File: config.mk
export PLATFORM = asap7
export DESIGN_NAME = bus_grant_seq
export DESIGN_NICKNAME = d
export VERILOG_FILES = /design/src/rtl/bus_grant_seq.sv
export SDC_FILE = /design/constraint.sdc
export NUM_CORES = 1
export LEC_CHECK = 0
export ABC_AREA = 1
export BUFFER_PORTS_ARGS = -buffer_cell BUFx2_ASAP7_75t_R
export CORE_MARGIN = 1
export CORE_UTILIZATION = 57
export CORNER = BC
export DETAILED_ROUTE_END_ITERATION = 12
export GPL_ROUTABILITY_DRIVEN = 0
export HOLD_SLACK_MARGIN = 6.0
export PLACE_DENSITY = 0.8
export RECOVER_POWER = 50
export SLEW_MARGIN = 15
export SYNTH_ARGS = -nofsm -noshare
export SYNTH_HDL_FRONTEND = slang
export SYNTH_SLANG_ARGS = --single-unit
File: constraint.sdc
# times in ps, capacitances in fF
create_clock -name CLKCPU -period 187 [get_ports CLKCPU]
set_input_delay 18.7 -clock CLKCPU [delete_from_list [all_inputs] [get_ports CLKCPU]]
set_output_delay 18.7 -clock CLKCPU [all_outputs]
set_load 1 [all_outputs]
File: src/rtl/bus_grant_seq.sv
// bus_grant_seq
//   Sequences the 68k-style BR/BG/BGACK handshake between external DMA masters and
//   the accelerator CPU. BR and BGACK are synchronised into the CLKCPU domain. A grant
//   is issued only after AS20 and AS_INT have agreed for two consecutive cycles. The
//   block tracks external bus tenure and enforces a release holdoff before the next
//   request is honoured.
//
//   Optional feature macro: ARB_WATCHDOG_EN
//     defined   : a grant not acknowledged within ACK_TIMEOUT cycles is withdrawn,
//                 GRANT_TIMEOUT pulses for one cycle, and the FSM enters the holdoff.
//     undefined : a grant holds until BGACK or BR negation; GRANT_TIMEOUT is tied 0.
//
// Ports
//   CLKCPU        in   CPU clock, all state on the rising edge
//   RESET         in   asynchronous active-low reset
//   BR            in   external bus request, active-low, asynchronous
//   BGACK         in   external grant acknowledge, active-low, asynchronous
//   AS20          in   CPU-side address strobe, active-low
//   AS_INT        in   host-side address strobe, active-low
//   BG20          out  bus grant to CPU, active-low, registered
//   BGACK_INT     out  synchronised BGACK, active-low
//   BUS_OWNED     out  high while the external master owns the bus
//   GRANT_TIMEOUT out  one-cycle pulse on watchdog expiry
//   STATE         out  current state code (debug)
module bus_grant_seq #(
    parameter int unsigned SYNC_STAGES = 2,
    parameter int unsigned HOLDOFF     = 3,
    parameter int unsigned ACK_TIMEOUT = 255
) (
    input  logic       CLKCPU,
    input  logic       RESET,
    input  logic       BR,
    input  logic       BGACK,
    input  logic       AS20,
    input  logic       AS_INT,
    output logic       BG20,
    output logic       BGACK_INT,
    output logic       BUS_OWNED,
    output logic       GRANT_TIMEOUT,
    output logic [2:0] STATE
);

    if (SYNC_STAGES < 2 || SYNC_STAGES > 4) begin : g_bad_sync
        $error("bus_grant_seq: SYNC_STAGES must be 2..4");
    end
    if (HOLDOFF < 1 || HOLDOFF > 15) begin : g_bad_holdoff
        $error("bus_grant_seq: HOLDOFF must be 1..15");
    end
    if (ACK_TIMEOUT < 1 || ACK_TIMEOUT > 255) begin : g_bad_timeout
        $error("bus_grant_seq: ACK_TIMEOUT must be 1..255");
    end

    typedef enum logic [2:0] {
        IDLE  = 3'd0,
        QUIET = 3'd1,
        GRANT = 3'd2,
        OWNED = 3'd3,
        HOLD  = 3'd4
    } state_t;

    localparam logic [3:0] HOLD_LAST = 4'(HOLDOFF - 1);

    state_t                 state;
    state_t                 state_next;
    logic [SYNC_STAGES-1:0] br_sync;
    logic [SYNC_STAGES-1:0] bgack_sync;
    logic                   br_s;
    logic                   bgack_s;
    logic                   match_cnt;
    logic [3:0]             hold_cnt;
    logic                   strobes_agree;

`ifdef ARB_WATCHDOG_EN
    localparam logic [7:0] WD_LAST = 8'(ACK_TIMEOUT - 1);
    logic [7:0] wd_cnt;
    logic       wd_expire;
`endif

    assign br_s          = br_sync[SYNC_STAGES-1];
    assign bgack_s       = bgack_sync[SYNC_STAGES-1];
    assign strobes_agree = (AS20 == AS_INT);
    assign BGACK_INT     = bgack_s;
    assign STATE         = state;

    // Synchronisers preset to the negated level so reset never looks like a request.
    always_ff @(posedge CLKCPU or negedge RESET) begin
        if (!RESET) begin
            br_sync    <= '1;
            bgack_sync <= '1;
        end else begin
            br_sync    <= {br_sync[SYNC_STAGES-2:0], BR};
            bgack_sync <= {bgack_sync[SYNC_STAGES-2:0], BGACK};
        end
    end

    // BGACK takes priority over BR everywhere: an acknowledge always wins a race.
    always_comb begin
        state_next = state;
`ifdef ARB_WATCHDOG_EN
        wd_expire  = 1'b0;
`endif
        case (state)
            IDLE: begin
                if (!bgack_s)    state_next = OWNED;
                else if (!br_s)  state_next = QUIET;
            end
            QUIET: begin
                if (!bgack_s)                         state_next = OWNED;
                else if (br_s)                        state_next = IDLE;
                else if (strobes_agree && match_cnt)  state_next = GRANT;
            end
            GRANT: begin
                if (!bgack_s)    state_next = OWNED;
                else if (br_s)   state_next = IDLE;
`ifdef ARB_WATCHDOG_EN
                else if (wd_cnt == WD_LAST) begin
                    state_next = HOLD;
                    wd_expire  = 1'b1;
                end
`endif
            end
            OWNED: begin
                if (bgack_s)     state_next = HOLD;
            end
            HOLD: begin
                if (!bgack_s)                 state_next = OWNED;
                else if (hold_cnt == HOLD_LAST) state_next = IDLE;
            end
            default: state_next = IDLE;
        endcase
    end

    // Outputs are registered from the next state so they move on the entry edge.
    always_ff @(posedge CLKCPU or negedge RESET) begin
        if (!RESET) begin
            state     <= IDLE;
            BG20      <= 1'b1;
            BUS_OWNED <= 1'b0;
            match_cnt <= 1'b0;
            hold_cnt  <= '0;
        end else begin
            state     <= state_next;
            BG20      <= (state_next != GRANT);
            BUS_OWNED <= (state_next == OWNED);
            match_cnt <= (state == QUIET) && (state_next == QUIET) && strobes_agree;
            hold_cnt  <= ((state == HOLD) && (state_next == HOLD)) ? hold_cnt + 4'd1 : '0;
        end
    end

`ifdef ARB_WATCHDOG_EN
    always_ff @(posedge CLKCPU or negedge RESET) begin
        if (!RESET) begin
            wd_cnt        <= '0;
            GRANT_TIMEOUT <= 1'b0;
        end else begin
            wd_cnt        <= ((state == GRANT) && (state_next == GRANT)) ? wd_cnt + 8'd1 : '0;
            GRANT_TIMEOUT <= wd_expire;
        end
    end
`else
    assign GRANT_TIMEOUT = 1'b0;
`endif

endmodule
==> metrics <==
M2 wire length=67 um; critical path class=flip-flop to flip-flop; Final period util=91.8%; Routed WL=177 um; clock root cell=BUFx2; yosys warns=1; fin crit period=172 ps; Place WS=18.5 ps; hpwl dp=144 um; Power per Cell Area=34700 nW/um^2; syn_area_per_cell=0.148 um^2; FMAX=5830 MHz; Wirelength per Cell=1.11 um; vias=797; Clock Power Share=14.3%; non-filler instance count after layout=159; pin count of the biggest net entering global routing=10; clock skew=1.94 ps; CTS tree=done; Setup Viol. Count Final=0; RSZ-0062 raised after global routing=false; clock transition at the registers of the reported paths=18 ps; Syn Inst Count=92; Routed M4 length=11 um; Residual DRC=0; # diodes=0; Routed Antenna Nets=0; outcome=finished, final reports clean; Hold-fix buffers, CTS=8; total grt overflow=0; Post-CTS Setup Inserts=0; Initial DRC Count=26; hold crit path type=input port to flip-flop; Comb pwr share=61.0%; Slew @ Worst Pin=57.1 ps; core area=22.3 um^2; Seq cells post-synth=14; TNS Setup=0 ps; nets@finish=132; sw frac=48.0%; fillcell total=100; placed cells=147; Initial Utilization=61.0%; Rows=17; sequential group share of total power=24.8%; CTS resizes=0; IO buf count=11; worst vdd ir=12.3 mV; First-pass DRT Iterations=2; TritonCTS Sinks=14; M3 routed WL=90 um; Final Max Slew Viols=0; die width=6.89 um; first-pass GRT wire length=320 um; share of layout cells above drive strength 1=46.4%; sequential share of the synthesized area=39.0%; final worst slack=15.3 ps; Internal=0.295 mW; die area=47.4 um^2; Total GRT Usage=5.13%; Crit path arrival time=189 ps; area growth from synthesis to layout=20.3%; htree depth=1; synth unique cells=30; vias per cell=5.01; relative slew slack=82.2%; Clock Latency Late Sink=31 ps; startpoint class of the critical path=flip-flop; Crit Path Max Fanout=3; crit path capture type=flip-flop; Ports=13; CTS Buf Count=3; DIE HEIGHT=6.89 um; Final Hold Vio Count=0; leakage=7.80 nW; WP data required=205 ps; number of global-route vias before repair=761; Max-Cap Viols=0; Sw Pwr=0.273 mW; Max Buffers Root-to-Sink=2; cell area after synthesis=13.6 um^2
[worst paths after layout]
check	slack, ps	from	endpoint	cells past startpoint
min	9	BGACK	bgack_sync[0]	3
max reg2reg	15	STATE[0]	BG20	8
min in group asynchronous	18	RESET	br_sync[0]	4
max in group asynchronous	130	RESET	STATE[2]	5
min reg2reg	31	bgack_sync[0]	bgack_sync[1]	1
max	15	STATE[0]	BG20	8
[final cells by class]
type / instances / area [um^2] / area share [%]
well taps: 34 / 0.991 / 6.05
multi-input cells: 49 / 6.25 / 38.2
inverters: 21 / 1.14 / 6.94
tie cells: 15 / 0.656 / 4.00
flip-flops and latches: 14 / 5.31 / 32.4
clock buffers: 4 / 0.394 / 2.40
repair buffers: 22 / 1.65 / 10.1
[metrics by stage]
stage	power, mW	area (um^2)	hold WS [ps]	utilization, %
6_report	0.569	16.4	8.55	73.5
5_1_grt	0.591	16.4	6.39	73.5
4_1_cts	0.573	16.4	8.00	73.5
3_5_place_dp	0.489	15.4	19.8	69.1
3_3_place_gp	0.486	15.4	19.8	69.1
2_1_floorplan	0.472	14.2	-7.09	-
[power groups by stage]
stage | sequential (mW) | combinational [mW] | clock [mW]
5_1_grt | 0.143 | 0.362 | 0.0858
3_3_place_gp | 0.143 | 0.342 | 0
3_5_place_dp | 0.144 | 0.345 | 0
6_report | 0.141 | 0.347 | 0.0810
4_1_cts | 0.141 | 0.349 | 0.0822
2_1_floorplan | 0.132 | 0.340 | 0
[routing by layer]
metal  global-route usage (%)  part of all wire [%]  vias to the layer above
M7                          0                     0                        -
M6                          0                     0                        0
M5                       2.54                   4.5                        0
M4                       1.72                   6.2                       12
M3                       10.0                    51                       42
M2                       10.9                    38                      427
M1                          -                     -                      316
[cell families after synthesis]
| logic type | after synthesis | share of synthesized area, % |
|---|---|---|
| flops | 14 | 39.0 |
| compound gates | 13 | 11.6 |
| buf+inv | 27 | 14.5 |
| xor+xnor | 4 | 4.71 |
| simple gates | 32 | 29.7 |
| other cells | 2 | 0.642 |
[Yosys cell counts]
master / number / area, um^2
BUFx6f: 2 / 0.292
AND3x4: 1 / 0.204
DFFASRHQNx1: 14 / 5.31
AO211x2: 1 / 0.233
INVx6: 1 / 0.117
NOR3x1: 1 / 0.160
NAND2x2: 5 / 0.729
OAI21x1: 4 / 0.467
AOI21x1: 5 / 0.583
NOR2x2: 8 / 1.17
AND4x1: 1 / 0.102
INVx2: 6 / 0.350
INVx1: 12 / 0.525
INVx3: 2 / 0.146
NAND2x1: 3 / 0.262
NAND3x2: 1 / 0.292
BUFx2: 1 / 0.0729
AO21x1: 1 / 0.0875
AND2x2: 1 / 0.0875
TIEHIx1: 1 / 0.0437
BUFx3: 1 / 0.0875
TIELOx1: 1 / 0.0437
XNOR2x2: 2 / 0.321
AO21x2: 1 / 0.102
NOR2x1: 10 / 0.875
BUFx12f: 1 / 0.262
OA21x2: 1 / 0.102
XOR2x2: 2 / 0.321
NAND3x1: 1 / 0.160
BUFx4f: 1 / 0.117
[critical path, cell delays in order, from the launching register on]
cell and delay [ps]:
DFFASRHQNx1 58, BUFx3 25, INVx6 6, AND3x4 18, NAND2x2 10, NOR2x2 11, NOR2x2 9, NAND2x2 11
NAND2x2 8
[placed cells by master (no fill, tap or decap), drive strengths merged]
cell	n
AOI21	5
BUF	26
NAND2	8
XNOR2	2
TIELO	1
AO21	2
NOR2	18
AND3	1
INV	21
XOR2	2
AO211	1
DFFASRHQN	14
AND2	1
TIEHI	14
AND4	1
OAI21	4
NOR3	1
OA21	1
NAND3	2
[sequential cells by signal (all words and copies together), names as in the netlist]
register	flops
hold_cnt	4
STATE	3
bgack_sync	2
br_sync	2
BG20	1
BUS_OWNED	1
match_cnt	1
No activity file was read; power rests on OpenSTA's default activity.
